--- src/rtl/seq_detect_pkg.sv ---
// Shared types and defaults for the runtime-programmable serial pattern detector.
//   state_e       : detector FSM states (hunting for a full window / armed and comparing)
//   DEF_PATTERN   : pattern loaded at reset, LSB-aligned (first-received bit is the MSB)
//   DEF_LEN       : pattern length loaded at reset
//   len_w_fits()  : checks that a LenW-bit length field can hold the value MaxLen
package seq_detect_pkg;

    typedef enum logic {
        StHunt  = 1'b0,
        StArmed = 1'b1
    } state_e;

    localparam logic [31:0] DEF_PATTERN = 32'h0000_00E3;
    localparam int unsigned DEF_LEN     = 8;

    function automatic bit len_w_fits(input int unsigned max_len, input int unsigned len_w);
        if (len_w >= 32) begin
            return 1'b1;
        end
        return max_len < (32'd1 << len_w);
    endfunction

endpackage

--- src/rtl/seq_detect_param_if.sv ---
// Signal bundle between a stream/config source and the pattern detector.
//   in_i, in_valid_i          : serial data bit and its qualifier
//   cfg_load_i, cfg_pattern_i,
//   cfg_len_i, cfg_overlap_i  : single-cycle configuration load
//   cnt_clr_i                 : clears the match counter
//   match_o, match_cnt_o      : registered match pulse and saturating match count
//   cfg_err_o                 : one-cycle pulse for a rejected configuration
// Modports: master drives the stream/config side, slave is the detector.
interface seq_detect_param_if #(
    parameter int unsigned MaxLen = 8,
    parameter int unsigned LenW   = 4,
    parameter int unsigned CntW   = 8
);

    logic              in_i;
    logic              in_valid_i;
    logic              cfg_load_i;
    logic [MaxLen-1:0] cfg_pattern_i;
    logic [LenW-1:0]   cfg_len_i;
    logic              cfg_overlap_i;
    logic              cnt_clr_i;
    logic              match_o;
    logic [CntW-1:0]   match_cnt_o;
    logic              cfg_err_o;

    modport master (
        output in_i, in_valid_i, cfg_load_i, cfg_pattern_i, cfg_len_i, cfg_overlap_i, cnt_clr_i,
        input  match_o, match_cnt_o, cfg_err_o
    );

    modport slave (
        input  in_i, in_valid_i, cfg_load_i, cfg_pattern_i, cfg_len_i, cfg_overlap_i, cnt_clr_i,
        output match_o, match_cnt_o, cfg_err_o
    );

endinterface

--- src/rtl/seq_hist_cmp.sv ---
// Serial history shift register with a masked compare of the low len_i bits.
//   clk_i, rst_ni : clock, asynchronous active-low reset
//   shift_i       : accept bit_i into the history this cycle
//   bit_i         : incoming serial bit
//   clear_i       : zero the history (takes priority over shift_i)
//   len_i         : active pattern length, 1..MaxLen
//   pattern_i     : active pattern, LSB-aligned
//   hit_o         : history *after* shifting bit_i in matches the pattern (combinational)
module seq_hist_cmp #(
    parameter int unsigned MaxLen = 8,
    parameter int unsigned LenW   = 4
) (
    input  logic              clk_i,
    input  logic              rst_ni,
    input  logic              shift_i,
    input  logic              bit_i,
    input  logic              clear_i,
    input  logic [LenW-1:0]   len_i,
    input  logic [MaxLen-1:0] pattern_i,
    output logic              hit_o
);

    // The oldest history bit is never compared again once shifted, so only MaxLen-1 bits are
    // stored; the full MaxLen-bit window is rebuilt from them plus the incoming bit.
    logic [MaxLen-2:0] hist_q, hist_d;
    logic [MaxLen-1:0] hist_shift;
    logic [MaxLen-1:0] mask;

    assign hist_shift = {hist_q, bit_i};

    always_comb begin
        mask = '0;
        for (int i = 0; i < int'(MaxLen); i++) begin
            mask[i] = (i < int'(len_i));
        end
    end

    assign hit_o = (((hist_shift ^ pattern_i) & mask) == '0);

    always_comb begin
        hist_d = hist_q;
        if (clear_i) begin
            hist_d = '0;
        end else if (shift_i) begin
            hist_d = hist_shift[MaxLen-2:0];
        end
    end

    always_ff @(posedge clk_i or negedge rst_ni) begin
        if (!rst_ni) begin
            hist_q <= '0;
        end else begin
            hist_q <= hist_d;
        end
    end

endmodule

--- src/rtl/seq_detect_param.sv ---
// Runtime-programmable serial bit-pattern detector.
//   clk_i, rst_ni : clock (rising edge), asynchronous active-low reset
//   det_io        : stream, configuration and result bundle (slave side)
// A valid bit shifts into the history; once len bits have arrived since the last restart every
// further bit is compared. A config load takes priority over a same-cycle data bit, which is
// then discarded even if the load is rejected.
module seq_detect_param
    import seq_detect_pkg::*;
#(
    parameter int unsigned       MaxLen     = 8,
    parameter int unsigned       LenW       = 4,
    parameter int unsigned       CntW       = 8,
    parameter logic [MaxLen-1:0] DefPattern = MaxLen'(DEF_PATTERN),
    parameter int unsigned       DefLen     = DEF_LEN,
    parameter bit                DefOverlap = 1'b1
) (
    input  logic               clk_i,
    input  logic               rst_ni,
    seq_detect_param_if.slave  det_io
);

    if (!len_w_fits(MaxLen, LenW) || MaxLen < 2 || MaxLen > 32) begin : g_bad_params
        $error("seq_detect_param: MaxLen must be 2..32 and fit in LenW bits");
    end

    state_e            state_q, state_d;
    logic [LenW-1:0]   fill_q, fill_d, fill_inc;
    logic [MaxLen-1:0] pattern_q, pattern_d;
    logic [LenW-1:0]   len_q, len_d;
    logic              overlap_q, overlap_d;
    logic              match_q, match_d;
    logic [CntW-1:0]   cnt_q, cnt_d;
    logic              err_q, err_d;

    logic cfg_ok, load_ok, load_bad, accept, hist_clr, hit;

    assign cfg_ok   = (det_io.cfg_len_i != '0) && (32'(det_io.cfg_len_i) <= MaxLen);
    assign load_ok  = det_io.cfg_load_i & cfg_ok;
    assign load_bad = det_io.cfg_load_i & ~cfg_ok;
    assign accept   = det_io.in_valid_i & ~det_io.cfg_load_i;

    seq_hist_cmp #(
        .MaxLen (MaxLen),
        .LenW   (LenW)
    ) u_hist_cmp (
        .clk_i     (clk_i),
        .rst_ni    (rst_ni),
        .shift_i   (accept),
        .bit_i     (det_io.in_i),
        .clear_i   (hist_clr),
        .len_i     (len_q),
        .pattern_i (pattern_q),
        .hit_o     (hit)
    );

    always_comb begin
        state_d   = state_q;
        fill_d    = fill_q;
        pattern_d = pattern_q;
        len_d     = len_q;
        overlap_d = overlap_q;
        match_d   = 1'b0;
        hist_clr  = 1'b0;
        fill_inc  = fill_q + 1'b1;

        if (load_ok) begin
            pattern_d = det_io.cfg_pattern_i;
            len_d     = det_io.cfg_len_i;
            overlap_d = det_io.cfg_overlap_i;
            fill_d    = '0;
            state_d   = StHunt;
            hist_clr  = 1'b1;
        end else if (accept) begin
            unique case (state_q)
                StHunt: begin
                    fill_d = fill_inc;
                    if (fill_inc == len_q) begin
                        state_d = StArmed;
                        match_d = hit;
                    end
                end
                StArmed: begin
                    // fill stays saturated at len while armed
                    match_d = hit;
                end
                default: ;
            endcase
            if (match_d && !overlap_q) begin
                fill_d  = '0;
                state_d = StHunt;
            end
        end
    end

    // Clear is applied before a same-cycle match increment, so clear+match leaves a count of 1.
    always_comb begin
        cnt_d = det_io.cnt_clr_i ? '0 : cnt_q;
        if (match_d && (cnt_d != '1)) begin
            cnt_d = cnt_d + 1'b1;
        end
        err_d = load_bad;
    end

    always_ff @(posedge clk_i or negedge rst_ni) begin
        if (!rst_ni) begin
            state_q   <= StHunt;
            fill_q    <= '0;
            pattern_q <= DefPattern;
            len_q     <= LenW'(DefLen);
            overlap_q <= DefOverlap;
            match_q   <= 1'b0;
            cnt_q     <= '0;
            err_q     <= 1'b0;
        end else begin
            state_q   <= state_d;
            fill_q    <= fill_d;
            pattern_q <= pattern_d;
            len_q     <= len_d;
            overlap_q <= overlap_d;
            match_q   <= match_d;
            cnt_q     <= cnt_d;
            err_q     <= err_d;
        end
    end

    assign det_io.match_o     = match_q;
    assign det_io.match_cnt_o = cnt_q;
    assign det_io.cfg_err_o   = err_q;

endmodule

--- src/flat_wrapper.sv ---
// flat-port wrapper written by rule: the top's interface ports become plain ports
module seq_detect_param_flat import seq_detect_pkg::*;
#(
    parameter int unsigned       MaxLen     = 8,
    parameter int unsigned       LenW       = 4,
    parameter int unsigned       CntW       = 8,
    parameter logic [MaxLen-1:0] DefPattern = MaxLen'(DEF_PATTERN),
    parameter int unsigned       DefLen     = DEF_LEN,
    parameter bit                DefOverlap = 1'b1
)
  (clk_i, rst_ni, det_io_in_i, det_io_in_valid_i, det_io_cfg_load_i, det_io_cfg_pattern_i, det_io_cfg_len_i, det_io_cfg_overlap_i, det_io_cnt_clr_i, det_io_match_o, det_io_match_cnt_o, det_io_cfg_err_o);
  seq_detect_param_if #(.MaxLen(MaxLen), .LenW(LenW), .CntW(CntW)) det_io_i ();
  input  logic clk_i;
  input  logic rst_ni;
  input wire logic [$bits(det_io_i.in_i)-1:0] det_io_in_i;
  input wire logic [$bits(det_io_i.in_valid_i)-1:0] det_io_in_valid_i;
  input wire logic [$bits(det_io_i.cfg_load_i)-1:0] det_io_cfg_load_i;
  input wire logic [$bits(det_io_i.cfg_pattern_i)-1:0] det_io_cfg_pattern_i;
  input wire logic [$bits(det_io_i.cfg_len_i)-1:0] det_io_cfg_len_i;
  input wire logic [$bits(det_io_i.cfg_overlap_i)-1:0] det_io_cfg_overlap_i;
  input wire logic [$bits(det_io_i.cnt_clr_i)-1:0] det_io_cnt_clr_i;
  output wire logic [$bits(det_io_i.match_o)-1:0] det_io_match_o;
  output wire logic [$bits(det_io_i.match_cnt_o)-1:0] det_io_match_cnt_o;
  output wire logic [$bits(det_io_i.cfg_err_o)-1:0] det_io_cfg_err_o;
  assign det_io_i.in_i = det_io_in_i;
  assign det_io_i.in_valid_i = det_io_in_valid_i;
  assign det_io_i.cfg_load_i = det_io_cfg_load_i;
  assign det_io_i.cfg_pattern_i = det_io_cfg_pattern_i;
  assign det_io_i.cfg_len_i = det_io_cfg_len_i;
  assign det_io_i.cfg_overlap_i = det_io_cfg_overlap_i;
  assign det_io_i.cnt_clr_i = det_io_cnt_clr_i;
  assign det_io_match_o = det_io_i.match_o;
  assign det_io_match_cnt_o = det_io_i.match_cnt_o;
  assign det_io_cfg_err_o = det_io_i.cfg_err_o;
  seq_detect_param #(.MaxLen(MaxLen), .LenW(LenW), .CntW(CntW), .DefPattern(DefPattern), .DefLen(DefLen), .DefOverlap(DefOverlap)) u_core (.clk_i(clk_i), .rst_ni(rst_ni), .det_io(det_io_i));
endmodule
--- config.mk ---
export PLATFORM = ihp-sg13g2
export DESIGN_NAME = seq_detect_param_flat
export DESIGN_NICKNAME = d
export VERILOG_FILES = /design/src/rtl/seq_detect_pkg.sv /design/src/rtl/seq_detect_param_if.sv /design/src/rtl/seq_hist_cmp.sv /design/src/rtl/seq_detect_param.sv /design/src/flat_wrapper.sv
export SDC_FILE = /design/constraint.sdc
export NUM_CORES = 1
export LEC_CHECK = 0
export BUFFER_PORTS_ARGS = -buffer_cell sg13g2_buf_4
export CORE_ASPECT_RATIO = 0.9
export CORE_UTILIZATION = 57
export DETAILED_ROUTE_END_ITERATION = 7
export GPL_TIMING_DRIVEN = 0
export PLACE_DENSITY = 0.81
export SLEW_MARGIN = 0
export SYNTH_ARGS = -nofsm -noshare
export SYNTH_HDL_FRONTEND = slang
export SYNTH_SLANG_ARGS = --single-unit
--- constraint.sdc ---
create_clock -name clk_i -period 1.9 [get_ports clk_i]
set_clock_uncertainty 0.2 [all_clocks]
set_input_delay 0.095 -clock clk_i [delete_from_list [all_inputs] [get_ports clk_i]]
set_output_delay 0.095 -clock clk_i [all_outputs]
set_load 0.02 [all_outputs]
==> results of run 1 <==
## worst max path at each step
stage                                         start                                endpoint  slack [ns]
finish                            det_io_cfg_load_i  u_core.det_io.match_cnt_o[4]$_DFF_PN0_        0.14
global route                      det_io_cfg_load_i  u_core.det_io.match_cnt_o[4]$_DFF_PN0_     -0.0002
CTS                             det_io_cfg_len_i[2]         u_core.pattern_q[3]$_DFFE_PN0P_        0.02
detailed placement     u_core.fill_q[0]$_DFFE_PN0P_  u_core.det_io.match_cnt_o[4]$_DFF_PN0_        0.08
global placement    u_core.pattern_q[0]$_DFFE_PN1P_  u_core.det_io.match_cnt_o[3]$_DFF_PN0_        0.14
floorplan           u_core.pattern_q[0]$_DFFE_PN1P_  u_core.det_io.match_cnt_o[3]$_DFF_PN0_        0.32
## cell type report
cell class	instances	area share, %
Inverter	6	0.7380
Clock inverter	5	0.6150
Buffer	10	2.050
Clock buffer	9	2.952
Timing Repair Buffer	64	18.70
Multi-Input combinational cell	154	36.20
Sequential cell	35	38.75
## per-stage QoR
step / area (um2) / setup slack [ns] / instances
after floorplan: 3433 / 0.3189 / 205
after global routing: 4425 / -0.0002073 / 283
after global placement: 3825 / 0.1360 / 232
after detailed placement: 3926 / 0.08387 / 246
after CTS: 4362 / 0.01975 / 277
final: 4425 / 0.1438 / 283
## critical path, cell delays in order
cell	delay, ns
dlygate4sd3_1	0.36
buf_1	0.09
buf_1	0.13
nor2b_1	0.10
buf_1	0.11
buf_2	0.13
nand2_1	0.07
o21ai_1	0.06
and3_1	0.16
buf_8	0.09
nand3b_1	0.11
mux2_1	0.16
## cell usage after synthesis, types with 5 or more instances
library cell  count
buf_1             8
nor3_1            5
inv_1             6
nand3_1           9
dfrbpq_1         35
and2_1            5
xnor2_1          10
nand2_1          26
mux2_1           10
nand2b_1          5
o21ai_1          17
nor2_1           13
nor2b_1           7
a21oi_1          15
## repair_timing
item / CTS / global route
setup buffers: 0 / 6
hold buffers: 17 / 0
setup endpoints to repair: 0 / 23
hold endpoints to repair: 19 / 0
resized for setup: 0 / 4
## per-layer routing
layer   track usage, %  share of wire, %  vias up
Metal5               0                 0        -
Metal4               0               4.0        0
Metal1               -                 -      900
Metal2           19.31                55      764
Metal3           10.82                41       48
## cells by family after synthesis
group           after synthesis  synth area share [%]
buf+inv                      16                 3.594
flops                        35                 49.95
compound gates               43                 12.52
simple gates                 87                 22.73
xor+xnor                     14                 5.920
mux                          10                 5.286
## state kept, by name, indices dropped and copies added (netlist names)
name / cells
u_core.det_io.match_cnt_o: 8
u_core.pattern_q: 8
u_core.u_hist_cmp.hist_q: 7
u_core.fill_q: 4
u_core.len_q: 4
u_core.det_io.cfg_err_o: 1
u_core.det_io.match_o: 1
u_core.overlap_q: 1
u_core.state_q: 1
## power groups by stage
stage                     Clock, mW  Sequential [mW]  Combinational [mW]
after floorplan                   0             1.15               0.194
after global placement            0             1.16               0.260
after detailed placement          0             1.16               0.280
after CTS                     0.367             1.15               0.303
after global routing          0.397             1.16               0.357
final                         0.361             1.15               0.320
==> results.sh, run 1 <==
export IMPL_ys_warn_count=1
export IMPL_tritoncts="done"
export IMPL_synthCells=205
export IMPL_ant_nets=0
export IMPL_r2r_end="u_core.det_io.match_cnt_o[3]$_DFF_PN0_"
export IMPL_dr_wl_metal3_um=2616
export IMPL_cts_max_path_buffers=2
export IMPL_synth_area_leaders="dfrbpq_1, nand2_1, mux2_1"
export IMPL_dr_wl_metal4_um=252
export IMPL_cts_root_buffer="buf_4"
export IMPL_first_pass_iters=4
export IMPL_holdWs_ns=0.04001
export IMPL_r2r_cells=8
export IMPL_cts_sinks=35
export IMPL_overflow=0
export IMPL_drive_above_1_share_pct=15.90
export IMPL_regToRegSetupSlack_ns=0.18
export IMPL_dpl_hpwl_um=4587
export IMPL_die_area_um2=12690
export IMPL_fanout_violations=0
export IMPL_ir_drop_v=0.003643
export IMPL_combPwrFrac_pct=17.4
export IMPL_ys_dominant_reg_cell="dfrbpq_1"
export IMPL_routedWlPerCell_um=22.50
export IMPL_ys_seq_elements=35
export IMPL_io_buffers=27
export IMPL_critical_path_class="input pin to flop"
export IMPL_power_switching_mw=0.3918
export IMPL_viasPerCell=6.049
export IMPL_clk_pin_slew_ns=0.04
export IMPL_max_freq_ghz=0.5694
export IMPL_finalSetupTns_ns=0
export IMPL_multiInputGateArea_um2=1602
export IMPL_timing_final_crit_share_pct=92.43
export IMPL_track_usage_pct=7.256
export IMPL_switching_share_pct=21.38
export IMPL_critPathArrivalTime_ns=1.66
export IMPL_synth_top_area_share_pct=49.95
export IMPL_nFillCells=255
export IMPL_ys_types=28
export IMPL_synth_area_um2=3433
export IMPL_status="completed"
export IMPL_core_area_um2=5826
export IMPL_drt_wl_total_um=6368
export IMPL_grt_max_degree=9
export IMPL_final_util_pct=75.96
export IMPL_initial_core_util_pct=58.92
export IMPL_power_frac_clock_pct=19.7
export IMPL_clock_latency_ns=0.22
export IMPL_p_per_area_nw_per_um2=414.0
export IMPL_worstMarginPinSlew_ns=0.2491
export IMPL_slew_violations=0
export IMPL_register_area_um2=1715
export IMPL_finalPower_mw=1.832
export IMPL_vias=1712
export IMPL_report_final_hold_viol_count=0
export IMPL_layout_common_cells="buf_4, dfrbpq_1, nand2_1, buf_1"
export IMPL_areaGrowthSynthToFinish_pct=28.91
export IMPL_cts_max_level=3
export IMPL_core_rowCount=19
export IMPL_place_gp_congestion=0.4901
export IMPL_drc_errors=0
export IMPL_insertedDiodeCount=0
export IMPL_p_int_mw=1.440
export IMPL_grt_pass1_wl_um=10370
export IMPL_grt_antenna_before_repair=0
export IMPL_grt_pass1_vias=1669
export IMPL_die_w_um=116.8
export IMPL_yosys_area_top_type="dfrbpq_1"
export IMPL_hp_class="input pin to async pin"
export IMPL_end_kind="flop"
export IMPL_crit_fanout=8
export IMPL_crit_required_ns=1.80
export IMPL_yosysSeqAreaShare_pct=49.95
export IMPL_ios=29
export IMPL_leakagePower_nw=120.0
export IMPL_avgSynthCellArea_um2=16.75
export IMPL_relSlewSlack_pct=90.06
export IMPL_reg2reg_from="u_core.pattern_q[0]$_DFFE_PN1P_"
export IMPL_route_layer_metal2_wl_um=3499
export IMPL_final_nets=299
export IMPL_start_kind="input pin"
export IMPL_num_tap_cells=0
export IMPL_seqPwrFrac_pct=62.9
export IMPL_cts_made_buffers=9
export IMPL_period_needed_ns=1.756
export IMPL_fp_dieH_um=108.6
export IMPL_setup_viol=0
export IMPL_drt_iter0_markers=131
export IMPL_layout_commonest_cell="buf_4"
export IMPL_maxCapViolCount=0
export IMPL_syn_nets=224
(Power assumes the default switching activity.)
==> inputs of run 2 (changes only) <==
- CORE_UTILIZATION: 57 -> 58
- CTS_BUF_LIST: not set -> sg13g2_buf_2 sg13g2_buf_4 sg13g2_buf_8
- PLACE_DENSITY: 0.81 -> 0.82
==> run 2 against run 1 <==
Compared with the run above:
- global-route usage increased by 0.75 points
- register-to-register slack got worse by 0.02 ns
- routed wire length increased by 8.2%
- largest power group unchanged
- core utilization increased by 4.5 points
- sequential power about the same
- power increased by 0.17%
==> results.sh, run 2 (synthesized netlist as in run 1, its figures left out) <==
export IMPL_regToRegSetupSlack_ns=0.16
export IMPL_combPwrFrac_pct=17.8
export IMPL_dpl_hpwl_um=5231
export IMPL_start_kind="input pin"
export IMPL_crit_fanout=8
export IMPL_final_nets=298
export IMPL_cp_top_family="buffers and inverters"
export IMPL_grt_pass1_vias=1712
export IMPL_leakagePower_nw=98.92
export IMPL_track_usage_pct=8.003
export IMPL_insertedDiodeCount=0
export IMPL_post_place_ws_ns=0.1194
export IMPL_finalSetupTns_ns=0
export IMPL_relSlewSlack_pct=90.14
export IMPL_period_needed_ns=1.814
export IMPL_num_tap_cells=0
export IMPL_rsz0062_at_grt="no"
export IMPL_drc_errors=0
export IMPL_cts_sinks=35
export IMPL_ant_nets=0
export IMPL_power_switching_mw=0.3975
export IMPL_p_int_mw=1.438
export IMPL_setup_viol=0
export IMPL_ios=29
export IMPL_end_kind="flop"
export IMPL_fp_dieH_um=108.0
export IMPL_multiInputGateArea_um2=1598
export IMPL_tritoncts="done"
export IMPL_overflow=0
export IMPL_cts_made_buffers=9
export IMPL_max_freq_ghz=0.5511
export IMPL_hp_class="input pin to flop"
export IMPL_vias=1774
export IMPL_worstMarginPinSlew_ns=0.2473
export IMPL_clock_latency_ns=0.22
export IMPL_seqPwrFrac_pct=62.9
export IMPL_p_per_area_nw_per_um2=415.9
export IMPL_critPathArrivalTime_ns=1.72
export IMPL_cts_root_buffer="buf_4"
export IMPL_layout_commonest_cell="buf_4"
export IMPL_cts_max_level=3
export IMPL_nFillCells=224
export IMPL_report_final_hold_viol_count=0
export IMPL_holdWs_ns=0.02170
export IMPL_place_gp_congestion=0.5096
export IMPL_drt_iter0_markers=121
export IMPL_initial_core_util_pct=62.57
export IMPL_grt_antenna_before_repair=0
export IMPL_critical_path_class="input pin to flop"
export IMPL_grt_pass1_wl_um=10860
export IMPL_path_cells="dlygate4sd3_1, buf_4, nor3_1, xnor2_1, and2_1, buf_1, buf_1, buf_2, mux2_1"
export IMPL_io_buffers=27
export IMPL_crit_top_cell="buf_1"
export IMPL_routedWlPerCell_um=24.44
export IMPL_placed_area_um2=3926
export IMPL_core_rowCount=18
export IMPL_drt_wl_total_um=6891
export IMPL_switching_share_pct=21.66
export IMPL_die_area_um2=12540
export IMPL_grt_max_degree=9
export IMPL_ir_drop_v=0.003434
export IMPL_design_area_um2=4413
export IMPL_first_pass_iters=4
export IMPL_core_area_um2=5487
export IMPL_cpPeakStageDelay_ns=0.38
export IMPL_die_w_um=116.1
export IMPL_fanout_violations=0
export IMPL_crit_buf_inv=5
export IMPL_cts_max_path_buffers=2
export IMPL_crit_required_ns=1.80
export IMPL_register_area_um2=1715
export IMPL_maxCapViolCount=0
export IMPL_viasPerCell=6.291
export IMPL_status="completed"
export IMPL_setup_ws_ns=0.08561
export IMPL_timing_final_crit_share_pct=95.49
export IMPL_slew_violations=0
export IMPL_power_frac_clock_pct=19.3
export IMPL_drive_above_1_share_pct=16.67
export IMPL_clk_pin_slew_ns=0.04
export IMPL_layout_common_cells="buf_4, dfrbpq_1, nand2_1, buf_1"
export IMPL_areaGrowthSynthToFinish_pct=28.54
export IMPL_crit_slowest_cell="dlygate4sd3_1"
==> run 2: cell count changes in the layout (fill, tap and decap cells not counted), sizes merged <==
cell | previous run | this run
buf | 66 | 65
==> run 2: layout make-up <==
cell class / count / area share [%]
clock inverter: 5 / 0.6168
buffer: 10 / 2.056
clock buffer: 9 / 2.961
multi-input combinational: 154 / 36.23
timing repair buffer: 63 / 18.54
inverter: 6 / 0.7401
sequential: 35 / 38.86
==> run 2: final timing paths <==
path | startpoint | end | cells after the start
setup / recovery | det_io_cfg_len_i[1] | u_core.pattern_q[2]$_DFFE_PN0P_ | 9
hold / removal | det_io_cfg_len_i[0] | u_core.len_q[3]$_DFFE_PN1P_ | 4
setup reg to reg | u_core.pattern_q[0]$_DFFE_PN1P_ | u_core.det_io.match_cnt_o[3]$_DFF_PN0_ | 8
hold reg to reg | u_core.pattern_q[6]$_DFFE_PN1P_ | u_core.pattern_q[6]$_DFFE_PN1P_ | 2
max in group asynchronous | rst_ni | u_core.overlap_q$_DFFE_PN1P_ | 3
min in group asynchronous | rst_ni | u_core.u_hist_cmp.hist_q[6]$_DFFE_PN0P_ | 2
==> run 2: repair_timing <==
action / 4_1_cts / 5_1_grt
resized for setup: 0 / 6
hold endpoints to repair: 19 / 0
setup endpoints to repair: 0 / 9
hold buffers: 17 / 0
setup buffers: 0 / 5
==> run 2: per-layer routing <==
| metal | GRT usage, % | vias up | part of all wire, % | wire length (um) |
|---|---|---|---|---|
| Metal5 | 0 | - | 0 | 0 |
| Metal4 | 0.3645 | 0 | 5.3 | 364 |
| Metal3 | 10.82 | 76 | 39 | 2666 |
| Metal2 | 22.96 | 802 | 56 | 3860 |
| Metal1 | - | 896 | - | - |
==> run 2: power groups by stage <==
stage	clock network (mW)	registers, mW	logic (mW)
3_5_place_dp	0	1.16	0.284
3_3_place_gp	0	1.16	0.256
4_1_cts	0.363	1.15	0.308
6_report	0.354	1.15	0.327
2_1_floorplan	0	1.15	0.194
5_1_grt	0.392	1.16	0.359
==> run 2: worst min-delay path: cells and delay by family <==
family	cells	cell delay, ns
and+or+nand+nor	2	0.14
buffers and inverters	1	0.07
AOI/OAI and AO/OA	1	0.07
==> run 2: through the flow <==
step / utilization (%) / power (mW) / instances
2_1_floorplan: - / 1.343 / 205
3_3_place_gp: 69.71 / 1.415 / 232
3_5_place_dp: 71.56 / 1.448 / 246
4_1_cts: 79.50 / 1.824 / 277
5_1_grt: 80.42 / 1.912 / 282
6_report: 80.42 / 1.835 / 282
==> inputs of run 3 (changes only) <==
- BUFFER_PORTS_ARGS: -buffer_cell sg13g2_buf_4 -> not set
- CORE_UTILIZATION: 58 -> 60
- DONT_BUFFER_PORTS: not set -> 1
- PLACE_DENSITY: 0.82 -> 0.79
==> run 3 against run 2 <==
Compared with the run above:
- combinational power down 6.1%
- cell count shrank 8.5%
- hold slack better by 0.080 ns
- core utilization is 4.8 points lower
- sequential share of layout area grew 3.2 points
- power down 0.81%
- final area down 7.7%
- fmax rose by 1.8%
- largest power group unchanged
==> results.sh, run 3 (synthesized netlist as in run 1, its figures left out) <==
export IMPL_crit_slowest_cell="dlygate4sd3_1"
export IMPL_vias=1656
export IMPL_io_buffers=0
export IMPL_ios=29
export IMPL_insertedDiodeCount=0
export IMPL_clk_pin_slew_ns=0.04
export IMPL_dr_wl_metal4_um=174
export IMPL_report_final_hold_viol_count=0
export IMPL_final_nets=274
export IMPL_core_rowCount=18
export IMPL_leakagePower_nw=109.0
export IMPL_max_freq_ghz=0.5609
export IMPL_viasPerCell=6.419
export IMPL_path_cells="dlygate4sd3_1, buf_1, buf_1, nor2b_1, buf_1, buf_2, nand2_1, o21ai_1, and3_1, buf_8, nand3b_1, mux2_1"
export IMPL_initial_core_util_pct=63.70
export IMPL_grt_antenna_before_repair=0
export IMPL_post_place_ws_ns=0.08064
export IMPL_track_usage_pct=7.693
export IMPL_cts_made_buffers=9
export IMPL_cts_max_level=3
export IMPL_cpPeakStageDelay_ns=0.36
export IMPL_finalSetupTns_ns=0
export IMPL_overflow=0
export IMPL_crit_fanout=8
export IMPL_drt_iter0_markers=90
export IMPL_finalPower_mw=1.820
export IMPL_period_needed_ns=1.783
export IMPL_crit_required_ns=1.81
export IMPL_grt_max_degree=36
export IMPL_start_kind="input pin"
export IMPL_relSlewSlack_pct=90.08
export IMPL_layout_common_cells="dfrbpq_1, nand2_1, buf_1, dlygate4sd3_1, o21ai_1"
export IMPL_drt_wl_total_um=6474
export IMPL_route_layer_metal2_wl_um=3660
export IMPL_place_gp_congestion=0.5060
export IMPL_r2r_end="u_core.det_io.match_cnt_o[1]$_DFF_PN0_"
export IMPL_cts_sinks=35
export IMPL_crit_top_cell="buf_1"
export IMPL_num_tap_cells=0
export IMPL_grt_pass1_vias=1622
export IMPL_top_layer="Metal4"
export IMPL_critPathArrivalTime_ns=1.69
export IMPL_cp_top_family="buffers and inverters"
export IMPL_fanout_violations=0
export IMPL_final_util_pct=75.59
export IMPL_die_area_um2=12250
export IMPL_ir_drop_v=0.004374
export IMPL_die_w_um=114.7
export IMPL_routedWlPerCell_um=25.09
export IMPL_regToRegSetupSlack_ns=0.14
export IMPL_holdWs_ns=0.1019
export IMPL_clock_latency_ns=0.23
export IMPL_rsz0062_at_grt="no"
export IMPL_end_kind="flop"
export IMPL_first_pass_iters=4
export IMPL_tritoncts="done"
export IMPL_ant_nets=0
export IMPL_status="completed"
export IMPL_setup_viol=0
export IMPL_nFillCells=229
export IMPL_fp_dieH_um=106.8
export IMPL_timing_final_crit_share_pct=93.83
export IMPL_whs_endpoint="u_core.det_io.match_cnt_o[5]$_DFF_PN0_"
export IMPL_layout_commonest_cell="dfrbpq_1"
export IMPL_timing_hold_worst_path_depth=5
export IMPL_crit_buf_inv=6
export IMPL_setup_ws_ns=0.1172
export IMPL_core_area_um2=5389
export IMPL_slew_violations=0
export IMPL_drive_above_1_share_pct=7.752
export IMPL_reg2reg_from="u_core.fill_q[0]$_DFFE_PN0P_"
export IMPL_drc_errors=0
export IMPL_worstMarginPinSlew_ns=0.2488
export IMPL_hp_class="input pin to flop"
export IMPL_r2r_cells=10
export IMPL_maxCapViolCount=0
export IMPL_cts_root_buffer="buf_4"
export IMPL_cts_max_path_buffers=2
export IMPL_areaGrowthSynthToFinish_pct=18.66
export IMPL_grt_pass1_wl_um=10130
export IMPL_dr_wl_metal3_um=2639
export IMPL_critical_path_class="input pin to flop"
export IMPL_dpl_hpwl_um=4436
export IMPL_p_per_area_nw_per_um2=446.9
export IMPL_hp_start="det_io_cnt_clr_i"
[run 3: cell types whose count changed in the layout (fill, tap and decap cells not counted), sizes merged]
| cell | change |
|---|---|
| dlygate4sd3 | +2 |
| buf | -26 |
[run 3: worst max path at each step]
stage | end | cells after the start | start | slack (ns)
after floorplan | u_core.det_io.match_cnt_o[3]$_DFF_PN0_ | 7 | u_core.pattern_q[0]$_DFFE_PN1P_ | 0.32
after global placement | u_core.det_io.match_cnt_o[3]$_DFF_PN0_ | 7 | u_core.pattern_q[0]$_DFFE_PN1P_ | 0.15
after detailed placement | u_core.det_io.match_cnt_o[3]$_DFF_PN0_ | 7 | u_core.pattern_q[0]$_DFFE_PN1P_ | 0.08
after CTS | u_core.det_io.match_cnt_o[3]$_DFF_PN0_ | 7 | u_core.pattern_q[0]$_DFFE_PN1P_ | 0.07
after global routing | u_core.det_io.match_cnt_o[1]$_DFF_PN0_ | 12 | det_io_cfg_load_i | 0.02
final | u_core.det_io.match_cnt_o[1]$_DFF_PN0_ | 12 | det_io_cfg_load_i | 0.12
[run 3: repair_timing]
| item | CTS | global route |
|---|---|---|
| hold buffers | 19 | 0 |
| setup buffers | 0 | 5 |
| endpoints found under the hold margin | 58 | 0 |
| setup endpoints to repair | 0 | 10 |
| gates resized for setup | 0 | 5 |
[run 3: cell type report]
class / instances / area [um2] / share of cell area (%)
flip-flops and latches: 35 / 1715 / 42.09
multi-input cells: 154 / 1609 / 39.51
repair buffers: 39 / 468.1 / 11.49
clock buffers: 9 / 130.6 / 3.207
plain buffers: 10 / 90.72 / 2.227
inverters: 6 / 32.66 / 0.8018
clock inverters: 5 / 27.22 / 0.6682
[run 3: where the power goes]
part           switching [mW]  total (mW)  internal (mW)
combinational           0.164       0.307          0.143
sequential             0.0521        1.15           1.10
clock                   0.179       0.360          0.181
total                   0.395        1.82           1.43
[run 3: metal layers]
layer,up-vias,global-route usage [%]
Metal5,-,0
Metal4,0,0
Metal2,777,20.20
Metal3,31,11.60
Metal1,848,-
[run 3: tightest hold or removal path, cell delays in order]
cell and delay, ns:
nor2b_1 0.02, nand4_1 0.06, nand3_1 0.12, o21ai_1 0.12, a21oi_1 0.06
[run 3: through the flow]
step | cell area (um2) | cells
after floorplan | 3433 | 205
after CTS | 3966 | 247
final | 4073 | 258
after detailed placement | 3498 | 214
after global placement | 3433 | 205
after global routing | 4073 | 258
